This run uses the ASAP7 PDK with modified .lib files. The gates' delay, capacitance and power values were changed, so the results differ from those of the original ASAP7. The other PDK files (.lef, .gds, wire RC) are unchanged.

[src/rtl/gals_write_arbiter_pkg.sv]
// Shared types and helpers for the producer-side write arbiter.
package gals_write_arbiter_pkg;

    localparam int DATA_W_DEFAULT = 16;

    typedef enum logic [1:0] {
        ST_IDLE  = 2'd0,
        ST_GRANT = 2'd1,
        ST_STALL = 2'd2
    } state_t;

    // Index arithmetic modulo n for 3-bit requester indices (offset < n).
    function automatic logic [2:0] wrap_idx(input logic [2:0] base, input int offset, input int n);
        int sum;
        sum = int'(base) + offset;
        if (sum >= n) begin
            sum = sum - n;
        end
        return 3'(sum);
    endfunction

endpackage

[src/rtl/gals_write_arbiter_rr_priority_pick.sv]
// Round-robin pick: first requester at or after start, wrapping modulo NUM_REQ.
module gals_write_arbiter_rr_priority_pick
    import gals_write_arbiter_pkg::*;
#(
    parameter int NUM_REQ = 4
) (
    input  logic [NUM_REQ-1:0] req,
    input  logic [2:0]         start,
    output logic [2:0]         winner,
    output logic               found
);

    logic [NUM_REQ-1:0] rotated;

    // Rotate so that bit 0 is the requester at start.
    assign rotated = NUM_REQ'({req, req} >> start);

    // Scan from the far end so the nearest requester to start is the one kept.
    always_comb begin
        winner = '0;
        found  = 1'b0;
        for (int i = NUM_REQ - 1; i >= 0; i--) begin
            if (rotated[i]) begin
                found  = 1'b1;
                winner = wrap_idx(start, i, NUM_REQ);
            end
        end
    end

endmodule

[src/rtl/gals_write_arbiter.sv]
// Shares the buffer write port among NUM_REQ producers with round-robin
// grants, bounded bursts and stall on buffer_full.
//
//  state    | meaning
//  ---------+----------------------------------------------------------
//  ST_IDLE  | no owner; arbitrate from rr_ptr when any req is high
//  ST_GRANT | owner holds the port; word written whenever not full
//  ST_STALL | owner holds the port; buffer full, no writes
module gals_write_arbiter
    import gals_write_arbiter_pkg::*;
#(
    parameter int NUM_REQ   = 4,
    parameter int DATA_W    = DATA_W_DEFAULT,
    parameter int BURST_MAX = 4
) (
    input  logic                      clock_1,
    input  logic                      reset,
    input  logic [NUM_REQ-1:0]        req,
    input  logic [NUM_REQ*DATA_W-1:0] req_data,
    input  logic                      buffer_full,
    output logic [NUM_REQ-1:0]        ack,
    output logic [DATA_W-1:0]         data_1,
    output logic                      data_1_en,
    output logic                      grant_valid,
    output logic [2:0]                grant_id
);

    localparam logic [3:0] BURST_LAST = 4'(BURST_MAX - 1);

    state_t                    state;
    logic [2:0]                owner;
    logic [2:0]                rr_ptr;
    logic [3:0]                burst_cnt;
    logic                      owner_req;
    logic [2:0]                next_ptr;
    logic [2:0]                pick_start;
    logic [2:0]                pick_winner;
    logic                      pick_found;
    logic                      release_now;
    logic [NUM_REQ*DATA_W-1:0] data_shifted;

    assign grant_id     = owner;
    assign owner_req    = |(req & (NUM_REQ'(1) << owner));
    assign next_ptr     = wrap_idx(owner, 1, NUM_REQ);
    assign data_shifted = req_data >> (32'(owner) * DATA_W);

    // Write port and acknowledge are driven in the same cycle so the
    // producer advances exactly when the buffer captures the word.
    assign data_1_en = (state == ST_GRANT) & owner_req & ~buffer_full;
    assign data_1    = data_1_en ? data_shifted[DATA_W-1:0] : '0;
    assign ack       = data_1_en ? (NUM_REQ'(1) << owner) : '0;

    // One picker serves both idle arbitration and handoff on release.
    assign pick_start = (state == ST_IDLE) ? rr_ptr : next_ptr;

    gals_write_arbiter_rr_priority_pick #(
        .NUM_REQ (NUM_REQ)
    ) u_pick (
        .req    (req),
        .start  (pick_start),
        .winner (pick_winner),
        .found  (pick_found)
    );

    // Owner gives up the port when it drops req or finishes its last burst word.
    always_comb begin
        release_now = 1'b0;
        if (state == ST_GRANT) begin
            release_now = ~owner_req | (data_1_en & (burst_cnt == BURST_LAST));
        end else if (state == ST_STALL) begin
            release_now = ~owner_req;
        end
    end

    // Grant state machine with direct handoff on release.
    always_ff @(posedge clock_1 or posedge reset) begin
        if (reset) begin
            state       <= ST_IDLE;
            owner       <= '0;
            rr_ptr      <= '0;
            burst_cnt   <= '0;
            grant_valid <= 1'b0;
        end else begin
            case (state)
                ST_IDLE: begin
                    if (pick_found) begin
                        owner       <= pick_winner;
                        burst_cnt   <= '0;
                        state       <= ST_GRANT;
                        grant_valid <= 1'b1;
                    end
                end
                ST_GRANT, ST_STALL: begin
                    if (release_now) begin
                        rr_ptr    <= next_ptr;
                        burst_cnt <= '0;
                        if (pick_found) begin
                            owner       <= pick_winner;
                            state       <= ST_GRANT;
                            grant_valid <= 1'b1;
                        end else begin
                            state       <= ST_IDLE;
                            grant_valid <= 1'b0;
                        end
                    end else if (state == ST_GRANT) begin
                        if (buffer_full) begin
                            state <= ST_STALL;
                        end else begin
                            burst_cnt <= burst_cnt + 4'd1;
                        end
                    end else if (!buffer_full) begin
                        state <= ST_GRANT;
                    end
                end
                default: begin
                    state       <= ST_IDLE;
                    grant_valid <= 1'b0;
                end
            endcase
        end
    end

endmodule
[config.mk]
export PLATFORM = asap7
export DESIGN_NAME = gals_write_arbiter
export DESIGN_NICKNAME = d
export VERILOG_FILES = /design/src/rtl/gals_write_arbiter_pkg.sv /design/src/rtl/gals_write_arbiter_rr_priority_pick.sv /design/src/rtl/gals_write_arbiter.sv
export SDC_FILE = /design/constraint.sdc
export NUM_CORES = 1
export LEC_CHECK = 0
export BC_NLDM_LIB_FILES = /design/modified/asap7sc7p5t_AO_RVT_FF_nldm_211120.lib /design/modified/asap7sc7p5t_INVBUF_RVT_FF_nldm_220122.lib /design/modified/asap7sc7p5t_OA_RVT_FF_nldm_211120.lib /design/modified/asap7sc7p5t_SIMPLE_RVT_FF_nldm_211120.lib /design/modified/asap7sc7p5t_SEQ_RVT_FF_nldm_220123.lib
export BUFFER_PORTS_ARGS = -buffer_cell BUFx2_ASAP7_75t_R
export CAP_MARGIN = 30
export CELL_PAD_IN_SITES_DETAIL_PLACEMENT = 1
export CELL_PAD_IN_SITES_GLOBAL_PLACEMENT = 2
export CORE_MARGIN = 1
export CORE_UTILIZATION = 24
export CORNER = BC
export CTS_CLUSTER_DIAMETER = 50
export DETAILED_ROUTE_END_ITERATION = 10
export PLACE_DENSITY = 0.76
export SETUP_SLACK_MARGIN = 15.0
export SLEW_MARGIN = 10
export SYNTH_ARGS = -nofsm -noshare
export SYNTH_HDL_FRONTEND = slang
export SYNTH_SLANG_ARGS = --single-unit
export TNS_END_PERCENT = 30
[constraint.sdc]
# times in ps, capacitances in fF
create_clock -name clock_1 -period 190 [get_ports clock_1]
set_input_delay 38 -clock clock_1 [delete_from_list [all_inputs] [get_ports clock_1]]
set_output_delay 38 -clock clock_1 [all_outputs]
set_load 1 [all_outputs]
[asap7_excerpts/config.mk]
# From asap7/config.mk (excerpt)
# The design's config.mk overrides what is set with ?=.
export DONT_USE_CELLS          = *x1p*_ASAP7* *xp*_ASAP7*
export DONT_USE_CELLS          += SDF* ICG*
export MIN_ROUTING_LAYER       ?= M2
export MIN_CLK_ROUTING_LAYER   ?= M4
export MAX_ROUTING_LAYER       ?= M7
[asap7_excerpts/tech.lef]
# From asap7/lef/asap7_tech_1x_201209.lef (excerpt)
LAYER M1
  TYPE ROUTING ;
  DIRECTION VERTICAL ;
  PITCH 0.036 ;
  WIDTH 0.018 ;
END M1
LAYER M2
  TYPE ROUTING ;
  DIRECTION HORIZONTAL ;
  WIDTH 0.018 ;
  PITCH 0.045 0.036 ;
END M2
LAYER M3
  TYPE ROUTING ;
  DIRECTION VERTICAL ;
  PITCH 0.036 ;
  WIDTH 0.018 ;
END M3
LAYER M4
  TYPE ROUTING ;
  DIRECTION HORIZONTAL ;
  PITCH 0.048 ;
  WIDTH 0.024 ;
END M4
LAYER M5
  TYPE ROUTING ;
  DIRECTION VERTICAL ;
  PITCH 0.048 ;
  WIDTH 0.024 ;
END M5
LAYER M6
  TYPE ROUTING ;
  DIRECTION HORIZONTAL ;
  PITCH 0.064 ;
  WIDTH 0.032 ;
END M6
LAYER M7
  TYPE ROUTING ;
  DIRECTION VERTICAL ;
  PITCH 0.064 ;
  WIDTH 0.032 ;
  TYPE ROUTING ;
  DIRECTION VERTICAL ;
END M7
# From asap7/lef/asap7sc7p5t_28_R_1x_220121a.lef (excerpt)
SITE asap7sc7p5t
  CLASS CORE ;
  SIZE 0.054 BY 0.270 ;
END asap7sc7p5t
[asap7_excerpts/setRC.tcl]
# From asap7/setRC.tcl (excerpt)
# Resistance in kohm and capacitance in fF, per um of wire. Final timing uses extracted values instead.
set_layer_rc -layer M2 -resistance 4.62311E-02 -capacitance 1.84542E-01
set_layer_rc -layer M3 -resistance 3.63251E-02 -capacitance 1.53955E-01
set_layer_rc -layer M4 -resistance 2.03083E-02 -capacitance 1.89434E-01
set_layer_rc -layer M5 -resistance 1.93005E-02 -capacitance 1.71593E-01
set_layer_rc -layer M6 -resistance 1.18619E-02 -capacitance 1.76146E-01
set_layer_rc -layer M7 -resistance 1.25311E-02 -capacitance 1.47030E-01
set_wire_rc -signal -resistance 3.23151E-02 -capacitance 1.73323E-01
set_wire_rc -clock -resistance 5.13971E-02 -capacitance 1.44549E-01
[asap7_excerpts/modified/cells.lib]
/* modified .lib: these are not the original PDK's values */
/* Excerpt of the modified library that the flow read. Cells: for some kinds of gate, the type with
   the most total area after synthesis (run 1). It also covers part of the worst setup path after
   layout (run 1). Some of that path's arcs have their delay table, with only the index points near
   the path's slews and loads. Of an arc's conditions, only those that set its delay on the path are
   kept. The other tables are samples, cut to their first index points. All files have the units and
   conditions of the first. Other cells, attributes and tables are omitted. */
/* /design/modified/asap7sc7p5t_AO_RVT_FF_nldm_211120.lib (modified) */
library (asap7sc7p5t_AO_RVT_FF_nldm_211120) {
  delay_model : table_lookup;
  capacitive_load_unit (1,ff);
  leakage_power_unit : "1pW";
  time_unit : "1ps";
  voltage_unit : "1V";
  input_threshold_pct_fall : 50;
  input_threshold_pct_rise : 50;
  nom_voltage : 0.77;
  output_threshold_pct_fall : 50;
  output_threshold_pct_rise : 50;
  slew_lower_threshold_pct_fall : 10;
  slew_lower_threshold_pct_rise : 10;
  slew_upper_threshold_pct_fall : 90;
  slew_upper_threshold_pct_rise : 90;
  lu_table_template (delay_template_7x7_x1) {
    variable_1 : input_net_transition;
    variable_2 : total_output_net_capacitance;
  }
  power_lut_template (power_template_7x7_x1) {
    variable_1 : input_transition_time;
    variable_2 : total_output_net_capacitance;
  }
  cell (AO21x1_ASAP7_75t_R) {
    area : 0.08748;
    leakage_power () {
      value : 173.052;
    }
    pin (Y) {
      direction : output;
      function : "(A1 * A2) + (B)";
      timing () {
        related_pin : "A1";
        timing_sense : positive_unate;
        timing_type : combinational;
        cell_rise (delay_template_7x7_x1) {
          index_1 ("5, 10");
          index_2 ("0.72, 1.44, 2.88");
          values ( \
            "12.6747, 15.0129, 19.201", \
            "13.5772, 15.9192, 20.1017" \
          );
        }
      }
      internal_power () {
        related_pin : "B";
        when : "(!A1 * !A2)";
        rise_power (power_template_7x7_x1) {
          index_1 ("5, 10");
          index_2 ("0.72, 1.44");
          values ( \
            "0.0871941, 0.0912961", \
            "0.0830074, 0.0863828" \
          );
        }
      }
    }
    pin (A1) {
      direction : input;
      capacitance : 0.651008;
      rise_capacitance : 0.651008;
      fall_capacitance : 0.642177;
    }
    pin (A2) {
      direction : input;
      capacitance : 0.665882;
      rise_capacitance : 0.665882;
      fall_capacitance : 0.665701;
    }
    pin (B) {
      direction : input;
      capacitance : 0.666186;
      rise_capacitance : 0.658159;
      fall_capacitance : 0.666186;
    }
  }
}
/* /design/modified/asap7sc7p5t_INVBUF_RVT_FF_nldm_220122.lib (modified) */
library (asap7sc7p5t_INVBUF_RVT_FF_nldm_211120) {
  lu_table_template (delay_template_7x7_x1) {
    variable_1 : input_net_transition;
    variable_2 : total_output_net_capacitance;
  }
  cell (BUFx2_ASAP7_75t_R) {
    area : 0.0729;
    leakage_power () {
      value : 149.603;
    }
    pin (Y) {
      direction : output;
      function : "A";
    }
    pin (A) {
      direction : input;
      capacitance : 0.634746;
      rise_capacitance : 0.634746;
      fall_capacitance : 0.634377;
    }
  }
  cell (BUFx3_ASAP7_75t_R) {
    area : 0.08748;
    pin (Y) {
      direction : output;
      function : "A";
      timing () {
        related_pin : "A";
        timing_sense : positive_unate;
        timing_type : combinational;
        cell_fall (delay_template_7x7_x1) {
          index_1 ("5, 10");
          index_2 ("1.44, 2.88");
          values ( \
            "10.1055, 11.4421", \
            "11.445, 12.7827" \
          );
        }
      }
    }
    pin (A) {
      direction : input;
      capacitance : 0.762864;
      rise_capacitance : 0.762703;
      fall_capacitance : 0.762864;
    }
  }
  cell (BUFx6f_ASAP7_75t_R) {
    area : 0.1458;
    pin (Y) {
      direction : output;
      function : "A";
      timing () {
        related_pin : "A";
        timing_sense : positive_unate;
        timing_type : combinational;
        cell_fall (delay_template_7x7_x1) {
          index_1 ("10, 20");
          index_2 ("11.52, 23.04, 46.08");
          values ( \
            "14.7284, 18.7556, 26.428", \
            "17.2599, 21.2849, 28.9776" \
          );
        }
      }
    }
    pin (A) {
      direction : input;
      capacitance : 1.46648;
      rise_capacitance : 1.46648;
      fall_capacitance : 1.46258;
    }
  }
  cell (INVx1_ASAP7_75t_R) {
    area : 0.04374;
    leakage_power () {
      value : 71.4295;
    }
    pin (Y) {
      direction : output;
      function : "!A";
      timing () {
        related_pin : "A";
        timing_sense : negative_unate;
        timing_type : combinational;
        cell_rise (delay_template_7x7_x1) {
          index_1 ("5, 10, 20");
          index_2 ("0.72, 1.44, 2.88");
          values ( \
            "5.5599, 7.67398, 11.8137", \
            "7.14212, 9.4742, 13.5953", \
            "9.38125, 12.479, 17.3602" \
          );
        }
      }
    }
    pin (A) {
      direction : input;
      capacitance : 0.758925;
      rise_capacitance : 0.758883;
      fall_capacitance : 0.758925;
    }
  }
}
/* /design/modified/asap7sc7p5t_OA_RVT_FF_nldm_211120.lib (modified) */
library (asap7sc7p5t_OA_RVT_FF_nldm_211120) {
  lu_table_template (delay_template_7x7_x1) {
    variable_1 : input_net_transition;
    variable_2 : total_output_net_capacitance;
  }
  cell (OA211x2_ASAP7_75t_R) {
    area : 0.11664;
    leakage_power () {
      value : 228.53;
    }
    pin (Y) {
      direction : output;
      function : "(A1 * B * C) + (A2 * B * C)";
      timing () {
        related_pin : "C";
        timing_sense : positive_unate;
        timing_type : combinational;
        when : "(A1 * A2 * B)";
        cell_fall (delay_template_7x7_x1) {
          index_1 ("10, 20");
          index_2 ("1.44, 2.88");
          values ( \
            "22.9365, 25.2706", \
            "25.561, 27.8991" \
          );
        }
      }
    }
    pin (A1) {
      direction : input;
      capacitance : 0.622341;
      rise_capacitance : 0.617135;
      fall_capacitance : 0.622341;
    }
    pin (A2) {
      direction : input;
      capacitance : 0.655982;
      rise_capacitance : 0.655577;
      fall_capacitance : 0.655982;
    }
    pin (B) {
      direction : input;
      capacitance : 0.50257;
      rise_capacitance : 0.50257;
      fall_capacitance : 0.494835;
    }
    pin (C) {
      direction : input;
      capacitance : 0.51435;
      rise_capacitance : 0.51435;
      fall_capacitance : 0.505013;
    }
  }
}
/* /design/modified/asap7sc7p5t_SIMPLE_RVT_FF_nldm_211120.lib (modified) */
library (asap7sc7p5t_SIMPLE_RVT_FF_nldm_250407) {
  lu_table_template (delay_template_7x7) {
    variable_1 : input_net_transition;
    variable_2 : total_output_net_capacitance;
  }
  power_lut_template (power_template_7x7) {
    variable_1 : input_transition_time;
    variable_2 : total_output_net_capacitance;
  }
  cell (AND2x2_ASAP7_75t_R) {
    area : 0.08748;
    cell_leakage_power : 135.256;
    leakage_power () {
      value : 135.256;
    }
    pin (Y) {
      direction : output;
      function : "(A * B)";
      internal_power () {
        related_pin : "B";
        rise_power (power_template_7x7) {
          index_1 ("5, 10, 20");
          index_2 ("1.44, 2.88, 5.76");
          values ( \
            "0.577474, 0.596758, 0.615319", \
            "0.568742, 0.585598, 0.606037", \
            "0.557753, 0.568179, 0.590072" \
          );
        }
      }
    }
    pin (A) {
      direction : input;
      capacitance : 0.537251;
      rise_capacitance : 0.537251;
      fall_capacitance : 0.526524;
    }
    pin (B) {
      direction : input;
      capacitance : 0.54816;
      rise_capacitance : 0.547332;
      fall_capacitance : 0.54816;
    }
  }
  cell (AND3x4_ASAP7_75t_R) {
    area : 0.20412;
    pin (Y) {
      direction : output;
      function : "(A * B * C)";
      timing () {
        related_pin : "C";
        timing_sense : positive_unate;
        timing_type : combinational;
        cell_fall (delay_template_7x7) {
          index_1 ("10, 20");
          index_2 ("2.88, 5.76");
          values ( \
            "23.7235, 26.4868", \
            "27.4719, 30.2381" \
          );
        }
      }
    }
    pin (A) {
      direction : input;
      capacitance : 1.031;
      rise_capacitance : 1.02907;
      fall_capacitance : 1.031;
    }
    pin (B) {
      direction : input;
      capacitance : 0.988675;
      rise_capacitance : 0.988675;
      fall_capacitance : 0.958008;
    }
    pin (C) {
      direction : input;
      capacitance : 1.02238;
      rise_capacitance : 1.02238;
      fall_capacitance : 0.99066;
    }
  }
  cell (NAND2x1_ASAP7_75t_R) {
    area : 0.08748;
    cell_leakage_power : 156.269;
    leakage_power () {
      value : 156.269;
    }
    pin (Y) {
      direction : output;
      function : "(!A) + (!B)";
      timing () {
        related_pin : "A";
        timing_sense : negative_unate;
        timing_type : combinational;
        cell_rise (delay_template_7x7) {
          index_1 ("5, 10, 20, 40");
          index_2 ("0.72, 1.44");
          values ( \
            "6.7468, 8.48876", \
            "8.17276, 9.92513", \
            "10.696, 12.7811", \
            "14.3485, 17.0282" \
          );
        }
      }
    }
    pin (A) {
      direction : input;
      capacitance : 0.927923;
      rise_capacitance : 0.927923;
      fall_capacitance : 0.898967;
    }
    pin (B) {
      direction : input;
      capacitance : 0.929273;
      rise_capacitance : 0.927888;
      fall_capacitance : 0.929273;
    }
  }
  cell (NOR2x1_ASAP7_75t_R) {
    area : 0.08748;
    cell_leakage_power : 57.7999;
    leakage_power () {
      value : 57.7999;
    }
    pin (Y) {
      direction : output;
      function : "(!A * !B)";
    }
    pin (A) {
      direction : input;
      capacitance : 0.849763;
      rise_capacitance : 0.821145;
      fall_capacitance : 0.849763;
    }
    pin (B) {
      direction : input;
      capacitance : 0.861268;
      rise_capacitance : 0.861268;
      fall_capacitance : 0.859739;
    }
  }
  cell (NOR2x2_ASAP7_75t_R) {
    area : 0.1458;
    pin (Y) {
      direction : output;
      function : "(!A * !B)";
      timing () {
        related_pin : "A";
        timing_sense : negative_unate;
        timing_type : combinational;
        cell_fall (delay_template_7x7) {
          index_1 ("5, 10, 20, 40");
          index_2 ("1.44, 2.88, 5.76, 11.52");
          values ( \
            "4.64487, 5.85051, 8.17038, 12.7173", \
            "5.65926, 6.87722, 9.21056, 13.7712", \
            "7.17945, 8.7234, 11.3149, 15.9095", \
            "9.23093, 11.2617, 14.6242, 20.0937" \
          );
        }
      }
    }
    pin (A) {
      direction : input;
      capacitance : 1.64448;
      rise_capacitance : 1.59025;
      fall_capacitance : 1.64448;
    }
    pin (B) {
      direction : input;
      capacitance : 1.73673;
      rise_capacitance : 1.73673;
      fall_capacitance : 1.73344;
    }
  }
  cell (OR2x2_ASAP7_75t_R) {
    area : 0.08748;
    cell_leakage_power : 160.199;
    leakage_power () {
      value : 160.199;
    }
    pin (Y) {
      direction : output;
      function : "(A) + (B)";
      timing () {
        related_pin : "A";
        timing_sense : positive_unate;
        timing_type : combinational;
        cell_rise (delay_template_7x7) {
          index_1 ("5, 10, 20");
          index_2 ("1.44, 2.88, 5.76");
          values ( \
            "9.99859, 11.6473, 14.5538", \
            "11.0911, 12.7355, 15.6474", \
            "13.1501, 14.7945, 17.6987" \
          );
        }
      }
    }
    pin (A) {
      direction : input;
      capacitance : 0.637272;
      rise_capacitance : 0.623277;
      fall_capacitance : 0.637272;
    }
    pin (B) {
      direction : input;
      capacitance : 0.634967;
      rise_capacitance : 0.634967;
      fall_capacitance : 0.634333;
    }
  }
  cell (TIEHIx1_ASAP7_75t_R) {
    area : 0.04374;
    cell_leakage_power : 1.59132;
    leakage_power () {
      value : 1.59132;
    }
    pin (H) {
      direction : output;
      function : "1";
    }
  }
  cell (XNOR2x2_ASAP7_75t_R) {
    area : 0.16038;
    cell_leakage_power : 194.5;
    leakage_power () {
      value : 194.5;
    }
    pin (Y) {
      direction : output;
      function : "(A * B) + (!A * !B)";
      timing () {
        related_pin : "A";
        timing_sense : non_unate;
        timing_type : combinational;
        cell_rise (delay_template_7x7) {
          index_1 ("5, 10, 20");
          index_2 ("1.44, 2.88, 5.76");
          values ( \
            "13.6853, 15.1818, 17.8685", \
            "14.4479, 15.9479, 18.6319", \
            "15.7825, 17.2806, 19.9716" \
          );
        }
      }
    }
    pin (A) {
      direction : input;
      capacitance : 0.85497;
      rise_capacitance : 0.849906;
      fall_capacitance : 0.85497;
    }
    pin (B) {
      direction : input;
      capacitance : 0.801329;
      rise_capacitance : 0.801329;
      fall_capacitance : 0.725391;
    }
  }
}
/* /design/modified/asap7sc7p5t_SEQ_RVT_FF_nldm_220123.lib (modified) */
library (asap7sc7p5t_SEQ_RVT_FF_nldm_220123) {
  lu_table_template (delay_template_7x7) {
    variable_1 : input_net_transition;
    variable_2 : total_output_net_capacitance;
  }
  power_lut_template (passive_power_template_7x1) {
    variable_1 : input_transition_time;
  }
  cell (DFFASRHQNx1_ASAP7_75t_R) {
    area : 0.37908;
    leakage_power () {
      value : 423.29;
    }
    pin (QN) {
      direction : output;
      function : "IQN";
      timing () {
        related_pin : "CLK";
        timing_sense : non_unate;
        timing_type : rising_edge;
        cell_fall (delay_template_7x7) {
          index_1 ("5, 10, 20");
          index_2 ("0.72, 1.44, 2.88");
          values ( \
            "33.6006, 37.2054, 43.0161", \
            "35.0102, 38.6197, 44.4309", \
            "37.5883, 41.192, 47.0112" \
          );
        }
      }
    }
    pin (CLK) {
      direction : input;
      capacitance : 0.573593;
      rise_capacitance : 0.573593;
      fall_capacitance : 0.573372;
      internal_power () {
        when : "(!D * !RESETN * !SETN * !QN)";
        rise_power (passive_power_template_7x1) {
          index_1 ("5, 10, 20");
          values ( \
            "0.32112, 0.316474, 0.311973" \
          );
        }
      }
    }
    pin (D) {
      direction : input;
      capacitance : 0.710709;
      rise_capacitance : 0.710709;
      fall_capacitance : 0.707383;
    }
    pin (RESETN) {
      direction : input;
      capacitance : 0.915316;
      rise_capacitance : 0.915316;
      fall_capacitance : 0.912345;
    }
    pin (SETN) {
      direction : input;
      capacitance : 1.32748;
      rise_capacitance : 1.32481;
      fall_capacitance : 1.32748;
    }
    ff (IQN,IQNN) {
      clear : "!SETN";
      clocked_on : "CLK";
      next_state : "!D";
      preset : "!RESETN";
    }
  }
}
(results with the modified .lib)
Yosys cells after proc, flatten, opt, wreduce, memory -nomap -nowiden --
Cells that the tools add are included.
Storage, ports and cells: output and inout port bits 25, bits of input ports 71, register bits 13
Operators by class: $lt $le $gt $ge 5, $add $sub $neg 10, bitwise operators 7, shift-type cells 3, mux-type cells 37, reductions and logical operators 9, eq/ne operators 9
Operator list (number):
- >> shifter 64 x 7 -> 16 bit | 1
- two-way mux 3 bit | 12
- two-way mux 4 bit | 5
- >= comparator 4 x 3 -> 1 bit, second input constant | 4
- two-way mux 16 bit | 1
- subtractor 3 bit, second input constant | 5
- two-way mux 1 bit | 10
- two-way mux 2 bit | 5
- adder 3 x 1 -> 4 bit, second input constant | 2
- adder 3 x 2 -> 4 bit, second input constant | 2
- != test 4 bit, second input constant | 2
- case mux 4 bit (2 select lines) | 1
- >> shifter 8 x 3 -> 4 bit | 1
- != test 3 bit, second input constant | 2
- case mux 3 bit (2 select lines) | 1
- AND reduction 2 bit | 3
- adder 4 x 1 -> 4 bit, second input constant | 1
- bitwise AND 4 bit | 1
- equality test 4 x 2 -> 1 bit, second input constant | 1
- != test 2 bit, second input constant | 2
- case mux 2 bit (2 select lines) | 1
- AND reduction 4 bit | 1
- OR reduction 4 bit | 1
- left shift 1 x 3 -> 4 bit, first input constant | 1
- 11 further kinds | 14

Longest topological paths before layout --
Gate-level depths: netlist (run 1).
depth in word-level cells 14, gate-level depth with buffers 7

Cells and area by module --
From an unflattened synthesis (run 1), not the netlist that was laid out.
Unflattened totals: cells, all modules 256, area, all modules 27.017 sq um
Modules (own cells, without submodules):
- gals_write_arbiter | cells each 213, area an instance 23.080 sq um, times used 1
- gals_write_arbiter_rr_priority_pick | cells each 43, area an instance 3.937 sq um, times used 1

Least setup slack after synthesis (run 1) --
OpenSTA, ideal clock, no wires.
path type register to output, from reg owner[0] (netlist: grant_id[0]), to out ack[0], data required time 152.0 ps, cell stages (with the launch flop) 7, slack -7.5 ps, data arrival time 159.5 ps, path through DFFASRHQNx1 OA211x2 BUFx6f NOR2x1 AND3x1 BUFx2 AND3x1
On the way: longest elaborated chain between the ends 6
RTL lines:
- start: declaration | RTL line gals_write_arbiter.sv:31 | logic [2:0] owner;
- start signal: assignment | RTL line gals_write_arbiter.sv:87 | owner <= pick_winner;
- start signal: assignment | RTL line gals_write_arbiter.sv:98 | owner <= pick_winner;
- left shift 1 x 3 -> 4 bit * | RTL line gals_write_arbiter.sv:43, gals_write_arbiter.sv:51
- bitwise AND 4 bit | RTL line gals_write_arbiter.sv:43 | assign owner_req = |(req & (NUM_REQ'(1) << owner));
- OR reduction 4 bit | RTL line gals_write_arbiter.sv:43
- bitwise AND 1 bit (2 in a row) | RTL line gals_write_arbiter.sv:49 | assign data_1_en = (state == ST_GRANT) & owner_req & ~buffer_full;
- two-way mux 4 bit * | RTL line gals_write_arbiter.sv:51 | assign ack = data_1_en ? (NUM_REQ'(1) << owner) : '0;
- end: declaration | RTL line gals_write_arbiter.sv:21 | output logic [NUM_REQ-1:0] ack,
Mark *: on every way between the ends. The rest lies on a longest branch, timed or not.

Final worst setup path (run 1) --
from reg owner[1] (netlist: grant_id[1]), to out data_1[12]
On the way: longest elaborated chain between the ends 6, elaborated cells between the ends (all ways) 7
RTL lines:
- parallel branches: the longest is 5 deep, another holds >> shifter 64 x 7 -> 16 bit
- two-way mux 16 bit * | RTL line gals_write_arbiter.sv:50 | assign data_1 = data_1_en ? data_shifted[DATA_W-1:0] : '0;
- end: declaration | RTL line gals_write_arbiter.sv:22 | output logic [DATA_W-1:0] data_1,
Every way passes the cells marked *.

The excerpt's cells in the synthesized netlist (run 1) --
Instances and area:
- DFFASRHQNx1 | number 11, area of all instances 4.170 sq um
- AO21x1 | number 47, area of all instances 4.112 sq um
- AND2x2 | number 36, area of all instances 3.149 sq um
- OA211x2 | number 21, area of all instances 2.449 sq um
- OR2x2 | number 19, area of all instances 1.662 sq um
- BUFx2 | number 13, area of all instances 0.948 sq um
- NAND2x1 | number 8, area of all instances 0.700 sq um
- NOR2x1 | number 8, area of all instances 0.700 sq um
- INVx1 | number 13, area of all instances 0.569 sq um
- BUFx6f | number 3, area of all instances 0.437 sq um
- XNOR2x2 | number 1, area of all instances 0.160 sq um
- BUFx3 | number 1, area of all instances 0.087 sq um
- TIEHIx1 | number 1, area of all instances 0.044 sq um
- other types (19) | number 41, area of all instances 4.549 sq um
- all cells | number 223, area of all instances 23.736 sq um

Cell delays on the worst setup path of the routed design (run 1) --
Extracted parasitics: loads include the wires, and delays are computed at the effective capacitance, not at the whole load.
Launch: path type register to output, launch clock arrival 25.2 ps
Arcs:
- DFFASRHQNx1 | pins CLK -> QN, transitions rise -> fall, input wire delay 0.0 ps, input slew 14.2 ps, fanout 1, output load 1.57 fF, arc delay 40.2 ps, arrival at the output 65.3 ps
- BUFx6f | pins A -> Y, transitions fall -> fall, input wire delay 0.1 ps, input slew 18.3 ps, fanout 8, output load 11.55 fF, arc delay 15.7 ps, arrival at the output 81.2 ps
- NAND2x1 | pins A -> Y, transitions fall -> rise, input wire delay 1.1 ps, input slew 12.7 ps, fanout 1, output load 0.66 fF, arc delay 8.7 ps, arrival at the output 90.9 ps
- OA211x2 | pins B -> Y, transitions rise -> rise, input wire delay 0.1 ps, input slew 9.1 ps, fanout 2, output load 2.55 fF, arc delay 18.3 ps, arrival at the output 109.3 ps
- NOR2x2 | pins A -> Y, transitions rise -> fall, input wire delay 0.2 ps, input slew 10.9 ps, fanout 5, output load 5.55 fF, arc delay 8.9 ps, arrival at the output 118.5 ps
- AND3x4 | pins C -> Y, transitions fall -> fall, input wire delay 0.3 ps, input slew 13.0 ps, fanout 6, output load 5.55 fF, arc delay 26.8 ps, arrival at the output 145.5 ps
- OA211x2 | pins C -> Y, transitions fall -> fall, input wire delay 1.3 ps, input slew 14.8 ps, fanout 1, output load 0.81 fF, arc delay 23.2 ps, arrival at the output 170.0 ps
- BUFx3 | pins A -> Y, transitions fall -> fall, input wire delay 0.1 ps, input slew 7.6 ps, fanout 1, output load 1.77 fF, arc delay 11.0 ps, arrival at the output 181.1 ps
At the end point: data arrival time 181.4 ps, data required time 152.0 ps, slack -29.4 ps

(results with the modified .lib)
==> impl_metrics.csv, run 1 <==
group,metric,value,unit
route,drt-vias-per-instance,6.04,
route,ant_nets,0,
worst_setup_path,critical_path_class,"flip-flop to primary output",
timing,setup_viol,25,
worst_setup_path,crit_chain,"BUFx6f, NAND2x1, OA211x2, NOR2x2, AND3x4, OA211x2, BUFx3",
layout,area_growth,55.0,%
clock_network,cts_buffer_depth,2,
timing,fin_crit,219,ps
clock_network,clockRootBuffer,"BUFx2",
route,num_vias,2537,
layout,final_common_cell,"BUFx2",
worst_setup_path,path_buf_inv,2,
floorplanning,die_x,11.9,um
route,highest_layer,"M5",
logic_synthesis,ys_types,32,
route,drc_errors,0,
global_routing,grt_usage,0.0709,
placement,pre_cts_ws,-12.2,ps
route,wl_m2,287,um
route,routed_wl,806,um
hold_path,hp-class,"input pin to async pin",
global_routing,grt_pass1_vias,2658,
worst_setup_path,critPathMaxFanout,8,
clock_network,cts_sinks,11,
placement,dpl.hpwl,615,um
placement,numPortBuffers,94,
timing,fmax,4560,MHz
layout,final_cell_mix,"BUFx2 (93), AO21x1 (45), AND2x2 (26), BUFx3 (26), OA211x2 (21)",
route,drt_iter0_markers,57,
timing,rsz0062_at_grt,"true",
logic_synthesis,ys_async_sr_fraction,1.00,
worst_setup_path,cp_slowest_cell,"DFFASRHQNx1",
logic_synthesis,synthFlopType,"DFFASRHQNx1",
floorplanning,io_pins,96,
timing,finalSetupTns,-579,ps
worst_setup_path,arrival,181,ps
route,dr_wl_m3,354,um
logic_synthesis,synth_seq_cells,11,
route,drt-pass1-iter-count,4,
global_routing,grt-ovfl-total,0,
floorplanning,die-area,143,sq um
worst_setup_path,required,152,ps
worst_setup_path,cp-start-kind,"flip-flop",
placement,place.gp.congestion,0.584,
clock_network,clk_pin_slew,14,ps
worst_setup_path,cpPeakStageDelay,40,ps
status,status,"complete, but fails checks",
logic_synthesis,yosys_warnings,1,
layout,final_nets,420,
floorplanning,start_util,0.247,
layout,diodes,0,
status,violations,"setup timing",
route,wl_per_cell,1.92,um
timing,tightest_slew,86.6,ps
global_routing,grt_first_pass_wirelength,1280,um
floorplanning,fp-row-count,36,
timing,fin_ws,-29.4,ps
floorplanning,placeableCoreArea,96.1,sq um
power_and_ir_drop,max-vdd-ir-drop,9.14,mV
clock_network,h-tree-depth,1,
clock_network,numCtsBuffers,3,
timing,period_share,1.15,
logic_synthesis,synth_cells,223,
worst_setup_path,cp_top_family,"simple AND/OR/NAND/NOR gates",
logic_synthesis,syn_area_per_cell,0.106,sq um
job,cap_viol_max_count,0,
floorplanning,dieHeight,11.9,um
timing,hold_viol_final,0,
layout,final_layout_size_suffix_gt1_frac,0.661,
timing,slew_headroom,0.729,
clock_network,cts_tree,"built",
timing,skew,1.73,ps
logic_synthesis,syn-cell-area,23.7,sq um
timing,report.final.slew_viol_count,0,
route,m4_length,124,um
global_routing,grt_max_degree,22,
logic_synthesis,seq_area_frac_synth,0.176,
power_and_ir_drop,powerDensity,41400,nW/um^2
power_and_ir_drop,p_leak,0.0427,uW
worst_setup_path,endpoint_kind,"primary output",
clock_network,clk_latency,26,ps
worst_setup_path,cp_common_cell,"OA211x2",
## path summary, 6_finish.rpt
| kind | from | end | slack, ps | depth (start not counted) |
|---|---|---|---|---|
| worst max-delay path | grant_id[1] | data_1[12] | -29 | 7 |
| worst min-delay path | reset | grant_valid | 30 | 2 |
| worst max register to register | grant_id[1] | burst_cnt[2] | -5 | 9 |
| worst min register to register | rr_ptr[0] | rr_ptr[0] | 46 | 2 |
| max in group asynchronous | reset | grant_id[0] | 145 | 2 |
| min in group clock_1 | buffer_full | state[1] | 32 | 2 |
## worst register-to-register path: stages, from the launching register on
cell and delay, ps:
DFFASRHQNx1 40, BUFx6f 16, NAND2x2 9, OA211x2 18, BUFx3 12, BUFx6f 10
OA31x2 16, AND3x4 23, AND4x1 23, AO221x2 17
## layer usage
| metal | global-route usage | vias up |
|---|---|---|
| M5 | 0.0197 | 0 |
| M6 | 0 | 0 |
| M1 | - | 1023 |
| M3 | 0.135 | 162 |
| M7 | 0 | - |
| M2 | 0.140 | 1309 |
| M4 | 0.0552 | 43 |
## power breakdown
part	total [uW]	internal [uW]	switching, uW
registers	151	126	25.1
logic	1310	677	638
clock network	58.9	25.3	33.6
total	1520	828	697
## logic make-up after synthesis
logic type,share of synthesized area
AOI/OAI and AO/OA,0.351
DFF,0.176
xor gates and xnor gates,0.00676
and+or+nand+nor,0.369
other,0.00369
buffers and inverters,0.0940
## final cells by class
class	instances	area (sq um)
Tie cell	12	0.525
Sequential cell	11	4.17
Timing Repair Buffer	125	10.3
Tap cell	72	2.10
Multi-Input combinational cell	180	18.6
Fill cell	681	59.3
Inverter	16	0.802
Clock buffer	4	0.292
## cell usage after synthesis, types with 5 or more instances
| master | instances | area share |
|---|---|---|
| BUFx2 | 13 | 0.040 |
| AND2x2 | 36 | 0.13 |
| OA211x2 | 21 | 0.10 |
| AO21x1 | 47 | 0.17 |
| NAND2x1 | 8 | 0.029 |
| OR2x2 | 19 | 0.070 |
| OR3x1 | 5 | 0.018 |
| AND3x1 | 7 | 0.026 |
| DFFASRHQNx1 | 11 | 0.18 |
| NOR2x1 | 8 | 0.029 |
| AND4x1 | 5 | 0.021 |
| INVx1 | 13 | 0.024 |
## sequential cells by signal, summed over array words and instances (netlist names)
signal and flops:
burst_cnt 4, grant_id 2, rr_ptr 2, state 2, grant_valid 1
## through the flow
stage	cells	area, sq um	total power, uW	utilization	hold WS, ps
after floorplan	233	24.5	1060	-	43.3
after global placement	407	34.3	1320	0.357	46.0
after detailed placement	407	34.3	1320	0.357	45.7
after CTS	420	36.7	1530	0.383	31.2
after global routing	420	36.8	1590	0.383	31.4
final	420	36.8	1520	0.383	29.9
## timing repair
action                                 4_1_cts  5_1_grt
pin swaps                                   14        6
hold buffers                                 0        0
cloned                                       4        0
setup endpoints to repair                   28       31
gates resized for setup                     25        3
setup buffers                                5        0
endpoints found under the hold margin        0        0
No activity file was read; power rests on OpenSTA's default activity.
==> run 2, diff against run 1 <==
--- a/config.mk
+++ b/config.mk
@@ -7,15 +7,14 @@
 export LEC_CHECK = 0
 export BC_NLDM_LIB_FILES = /design/modified/asap7sc7p5t_AO_RVT_FF_nldm_211120.lib /design/modified/asap7sc7p5t_INVBUF_RVT_FF_nldm_220122.lib /design/modified/asap7sc7p5t_OA_RVT_FF_nldm_211120.lib /design/modified/asap7sc7p5t_SIMPLE_RVT_FF_nldm_211120.lib /design/modified/asap7sc7p5t_SEQ_RVT_FF_nldm_220123.lib
 export BUFFER_PORTS_ARGS = -buffer_cell BUFx2_ASAP7_75t_R
-export CAP_MARGIN = 30
 export CELL_PAD_IN_SITES_DETAIL_PLACEMENT = 1
 export CELL_PAD_IN_SITES_GLOBAL_PLACEMENT = 2
 export CORE_MARGIN = 1
-export CORE_UTILIZATION = 24
+export CORE_UTILIZATION = 26
 export CORNER = BC
 export CTS_CLUSTER_DIAMETER = 50
 export DETAILED_ROUTE_END_ITERATION = 10
-export PLACE_DENSITY = 0.76
+export PLACE_DENSITY = 0.79
 export SETUP_SLACK_MARGIN = 15.0
 export SLEW_MARGIN = 10
 export SYNTH_ARGS = -nofsm -noshare
==> constraint.sdc (replaced) <==
# times in ps, capacitances in fF
create_clock -name clock_1 -period 240 [get_ports clock_1]
set_input_delay 48 -clock clock_1 [delete_from_list [all_inputs] [get_ports clock_1]]
set_output_delay 48 -clock clock_1 [all_outputs]
set_load 1 [all_outputs]
(results with the modified .lib)
==> run 2 against run 1 <==
The flow now finishes without violations. Cell area down 6.7%. Total power down 30%. Highest routed layer unchanged. Sequential power down 19%. Clock skew down 0.18 ps. Setup slack better by 33 ps. Non-clock buffer count down 15. Clock power down 21%. Via count down 4.5%.
==> impl_metrics.csv, run 2 (synthesis results as in run 1) <==
group,metric,value,unit
layout,largest_reg_flops,4,
layout,largest-register,"burst_cnt",
global_routing,grt_max_degree,36,
layout,area_growth,44.5,%
power_and_ir_drop,intPower,565,uW
clock_network,clk_latency,25,ps
layout,final_cell_mix,"BUFx2 (78), AO21x1 (47), AND2x2 (33), BUFx3 (30), OA211x2 (21)",
worst_setup_path,crit_path_start,"grant_id[1]",
placement,pre_cts_ws,13.4,ps
clock_network,clockRootBuffer,"BUFx2",
global_routing,grt_usage,0.0633,
power_and_ir_drop,swShare,0.470,
route,routed_wl,726,um
worst_setup_path,arrival,189,ps
status,status,"finished clean",
clock_network,numCtsBuffers,3,
worst_setup_path,critPathMaxFanout,5,
layout,final_layout_size_suffix_gt1_frac,0.627,
clock_network,cts_sinks,11,
timing,skew,1.55,ps
job,cap_viol_max_count,0,
worst_setup_path,endpoint_kind,"primary output",
timing,rsz0062_at_grt,"true",
global_routing,grt_pass1_vias,2448,
floorplanning,dieHeight,11.6,um
route,drt-vias-per-instance,6.06,
timing,fin_ws,3.31,ps
timing,report.final.slew_viol_count,0,
clock_network,clk_pin_slew,15,ps
worst_setup_path,required,192,ps
global_routing,grt_first_pass_wirelength,1120,um
timing,holdWs,39.5,ps
layout,fill_cells,630,
worst_setup_path,r2r_start,"grant_id[1]",
floorplanning,placeableCoreArea,89.8,sq um
floorplanning,io_pins,96,
clock_network,holdBufCountCts,0,
worst_setup_path,critical_path_class,"flip-flop to primary output",
layout,final_nets,402,
power_and_ir_drop,p_clk_frac,0.044,
floorplanning,die-area,133,sq um
placement,dpl.hpwl,578,um
layout,stdcell_count,400,
worst_setup_path,cp-start-kind,"flip-flop",
layout,diodes,0,
layout,final_common_cell,"BUFx2",
power_and_ir_drop,max-vdd-ir-drop,7.78,mV
timing,fmax,4220,MHz
power_and_ir_drop,power_frac_comb,0.841,
placement,place.gp.congestion,0.551,
route,drt-pass1-iter-count,3,
route,drt_iter0_markers,34,
hold_path,hp-class,"input pin to async pin",
floorplanning,die_x,11.6,um
power_and_ir_drop,p_leak,0.0392,uW
route,drc_errors,0,
timing,hold_viol_final,0,
route,wl_per_cell,1.82,um
clock_network,h-tree-depth,1,
power_and_ir_drop,powerDensity,31100,nW/um^2
route,num_vias,2423,
timing,fin_crit,237,ps
timing,slew_headroom,0.746,
power_and_ir_drop,p_switching,502,uW
clock_network,cts_tree,"built",
floorplanning,start_util,0.264,
placement,dp_cells,390,
power_and_ir_drop,p_seq_frac,0.115,
global_routing,grt-ovfl-total,0,
placement,numPortBuffers,94,
timing,period_share,0.986,
floorplanning,fp-row-count,35,
route,ant_nets,0,
timing,setup_viol,0,
clock_network,cts_buffer_depth,2,
timing,tightest_slew,81.4,ps
==> run 2: cell types whose count changed in the layout (fill, tap and decap cells not counted), moves of 2 or more <==
cell and delta:
BUFx2 -15, AND2x2 +7, AND2x4 -7, BUFx3 +4, BUFx6f -4, AND3x4 -2, AO21x1 +2, AO21x2 -2
INVx1 +2
==> run 2: cell type report <==
cell class                      instances  area (sq um)  area share
Inverter                               16         0.758      0.0221
Sequential cell                        11          4.17       0.122
Timing Repair Buffer                  110          8.92       0.260
Tie cell                               12         0.525      0.0153
Clock buffer                            4         0.292     0.00850
Multi-Input combinational cell        177          17.6       0.513
Tap cell                               70          2.04      0.0595
==> run 2: power groups by stage <==
stage	Sequential (uW)	Combinational [uW]	Clock, uW
floorplan	125	693	0
global route	126	944	49.7
CTS	123	861	47.4
detailed placement	133	826	0
global placement	132	823	0
finish	123	898	46.7
==> run 2: what timing repair did <==
item / CTS / global route
gates cloned: 1 / 2
endpoints found under the setup margin: 21 / 20
setup buffers: 2 / 1
gates resized for setup: 6 / 33
pin swaps: 1 / 20
==> run 2: per-stage QoR <==
stage	instance area, sq um	utilization	setup TNS [ps]	total power, uW
after global placement	32.6	0.363	0	955
final	34.3	0.382	0	1070
after detailed placement	32.6	0.363	0	959
after floorplan	24.2	-	0	818
after global routing	34.3	0.382	-5.22	1120
after CTS	33.4	0.372	0	1030
==> run 2: critical path, cell delays in order, from the launching register on <==
cell         delay (ps)
DFFASRHQNx1          41
BUFx3                15
NAND2x1               5
OA211x2              24
NOR2x2                6
AND3x4               27
BUFx6f               13
AND3x1               20
BUFx3                11
==> run 2: layer usage <==
layer  share of wire  vias up  global-route usage  routed length, um
M7                 0        -                   0                  0
M6                 0        0                   0                  0
M5             0.074        0              0.0333                 54
M4              0.11       62              0.0330                 78
M3              0.46      144               0.124                335
M2              0.36     1236               0.121                258
M1                 -      981                   -                  -
==> run 2: path summary, 6_finish.rpt <==
check                                to  slack, ps  cells past startpoint
max                              ack[2]          3                      8
min                         grant_valid         39                      2
max reg2reg                burst_cnt[2]         43                      8
min reg2reg                   rr_ptr[0]         46                      2
max in group asynchronous      state[0]        187                      2
min in group clock_1           state[1]         42                      2
==> run 3, diff against run 2 <==
--- a/config.mk
+++ b/config.mk
@@ -10,11 +10,11 @@
 export CELL_PAD_IN_SITES_DETAIL_PLACEMENT = 1
 export CELL_PAD_IN_SITES_GLOBAL_PLACEMENT = 2
 export CORE_MARGIN = 1
-export CORE_UTILIZATION = 26
+export CORE_UTILIZATION = 24
 export CORNER = BC
 export CTS_CLUSTER_DIAMETER = 50
 export DETAILED_ROUTE_END_ITERATION = 10
-export PLACE_DENSITY = 0.79
+export PLACE_DENSITY = 0.76
 export SETUP_SLACK_MARGIN = 15.0
 export SLEW_MARGIN = 10
 export SYNTH_ARGS = -nofsm -noshare
==> constraint.sdc (replaced) <==
# times in ps, capacitances in fF
create_clock -name clock_1 -period 210 [get_ports clock_1]
set_input_delay 42 -clock clock_1 [delete_from_list [all_inputs] [get_ports clock_1]]
set_output_delay 42 -clock clock_1 [all_outputs]
set_load 1 [all_outputs]
(results with the modified .lib)
==> run 3 against run 2 <==
The run now ends with setup timing unresolved. Clock power grew 15%. Setup slack lost 20 ps. Register-to-register slack lost 35 ps. Sequential cell count is the same. Final cell count grew 2.5%. Global-route usage grew 0.25 points. Count of clock-buffer cells in the layout is the same. First-iteration DRC count grew 47%. Combinational power grew 19%. Critical path depth shrank 1. Critical path type unchanged. Largest power group unchanged.
==> impl_metrics.csv, run 3 (synthesis results as in run 1) <==
group,metric,value,unit
clock_network,cts_tree,"built",
worst_setup_path,r2r_start,"grant_id[1]",
worst_setup_path,crit_path_start,"grant_id[1]",
global_routing,grt_max_degree,36,
timing,tightest_slew,82.7,ps
placement,dpl.hpwl,595,um
clock_network,clk_pin_slew,15,ps
worst_setup_path,crit_chain,"BUFx3, NAND2x1, OA211x2, NOR2x2, AND3x4, AND3x1, BUFx3",
job,cap_viol_max_count,0,
floorplanning,placeableCoreArea,96.1,sq um
global_routing,grt_usage,0.0658,
timing,period_share,1.08,
timing,fin_ws,-16.3,ps
timing,slew_headroom,0.742,
floorplanning,dieHeight,11.9,um
timing,fmax,4420,MHz
worst_setup_path,cp-start-kind,"flip-flop",
timing,fin_crit,226,ps
timing,report.final.slew_viol_count,0,
worst_setup_path,endpoint_kind,"primary output",
route,highest_layer,"M5",
clock_network,holdBufCountCts,0,
timing,skew,2.29,ps
route,drt-pass1-iter-count,4,
timing,setup_viol,21,
placement,numPortBuffers,94,
timing,rsz0062_at_grt,"true",
power_and_ir_drop,powerDensity,36100,nW/um^2
floorplanning,die_x,11.9,um
clock_network,clk_latency,26,ps
global_routing,grt_pass1_vias,2523,
timing,hold_viol_final,0,
power_and_ir_drop,total_power,1270,uW
floorplanning,fp-row-count,36,
placement,place.gp.congestion,0.554,
status,violations,"setup timing",
floorplanning,io_pins,96,
layout,final_cell_mix,"BUFx2 (87), AO21x1 (47), AND2x2 (36), BUFx3 (27), OA211x2 (21)",
route,drt_iter0_markers,50,
worst_setup_path,critPathMaxFanout,5,
global_routing,grt-ovfl-total,0,
layout,largest_reg_flops,4,
status,status,"complete, but fails checks",
worst_setup_path,arrival,184,ps
timing,finalSetupTns,-307,ps
power_and_ir_drop,p_leak,0.0396,uW
clock_network,cts_buffer_depth,2,
floorplanning,start_util,0.247,
route,ant_nets,0,
layout,fill_cells,670,
route,num_vias,2487,
hold_path,hp-class,"input pin to async pin",
worst_setup_path,cp_common_cell,"BUFx3",
route,drc_errors,0,
route,wl_per_cell,1.87,um
clock_network,clockRootBuffer,"BUFx2",
floorplanning,die-area,143,sq um
clock_network,cts_sinks,11,
layout,final_layout_size_suffix_gt1_frac,0.636,
worst_setup_path,cpPeakStageDelay,46,ps
worst_setup_path,required,168,ps
layout,final_nets,410,
layout,diodes,0,
power_and_ir_drop,max-vdd-ir-drop,5.92,mV
worst_setup_path,cp_slowest_cell,"DFFASRHQNx1",
route,drt-vias-per-instance,6.07,
layout,area_growth,47.9,%
layout,largest-register,"burst_cnt",
route,wl_m2,282,um
route,m4_length,119,um
layout,final_common_cell,"BUFx2",
worst_setup_path,critical_path_class,"flip-flop to primary output",
route,routed_wl,768,um
clock_network,h-tree-depth,1,
clock_network,numCtsBuffers,3,
global_routing,grt_first_pass_wirelength,1200,um
route,dr_wl_m3,333,um
[run 3: cell types whose count changed in the layout (fill, tap and decap cells not counted), sizes merged]
cell,change
AND3,+3
BUF,+5
[run 3: area by class of cell]
class	instances	area, sq um	share of cell area
flip-flops and latches	11	4.17	0.119
repair buffers	115	9.33	0.266
multi-input cells	180	17.9	0.511
inverters	16	0.758	0.0216
well taps	72	2.10	0.0598
clock buffers	4	0.292	0.00831
tie cells	12	0.525	0.0150
[run 3: path summary, 6_finish.rpt]
path	to	slack [ps]	depth (start not counted)
min in group clock_1	state[1]	36	2
max reg2reg	burst_cnt[2]	8	8
min	grant_id[1]	34	2
max	ack[3]	-16	7
min reg2reg	rr_ptr[1]	47	2
max in group asynchronous	state[1]	162	2
[run 3: what timing repair did]
action,CTS,global route
resized for setup,18,1
cloned,4,1
setup buffers,4,0
pin swaps,16,5
setup endpoints to repair,23,26
[run 3: critical path, delay by kind of cell (launching register included)]
family | cells | cell delay, ps
AND/OR/NAND/NOR | 4 | 60
flip-flops | 1 | 46
buffers and inverters | 2 | 27
AO/OA/AOI/OAI | 1 | 22
[run 3: per-layer routing]
metal,GRT usage,vias up
M1,-,1003
M2,0.131,1284
M3,0.122,160
M4,0.0541,40
M5,0.0173,0
M6,0,0
M7,0,-
[run 3: through the flow]
stage	instance area, sq um	utilization	std cells	hold WS [ps]	setup WS (ps)
after floorplan	24.4	-	233	44.2	15.6
after global placement	33.3	0.346	397	46.2	3.97
after detailed placement	33.3	0.346	397	46.1	4.22
after CTS	34.9	0.363	409	34.5	-16.5
after global routing	35.1	0.366	410	35.9	-21.6
final	35.1	0.366	410	33.6	-16.3
[run 3: power by group]
group	total (uW)	internal (uW)	leakage, uW	switching, uW
sequential	140	114	0.00275	26.2
clock	53.5	22.9	0.000299	30.6
combinational	1070	536	0.0365	538
total	1270	673	0.0396	595
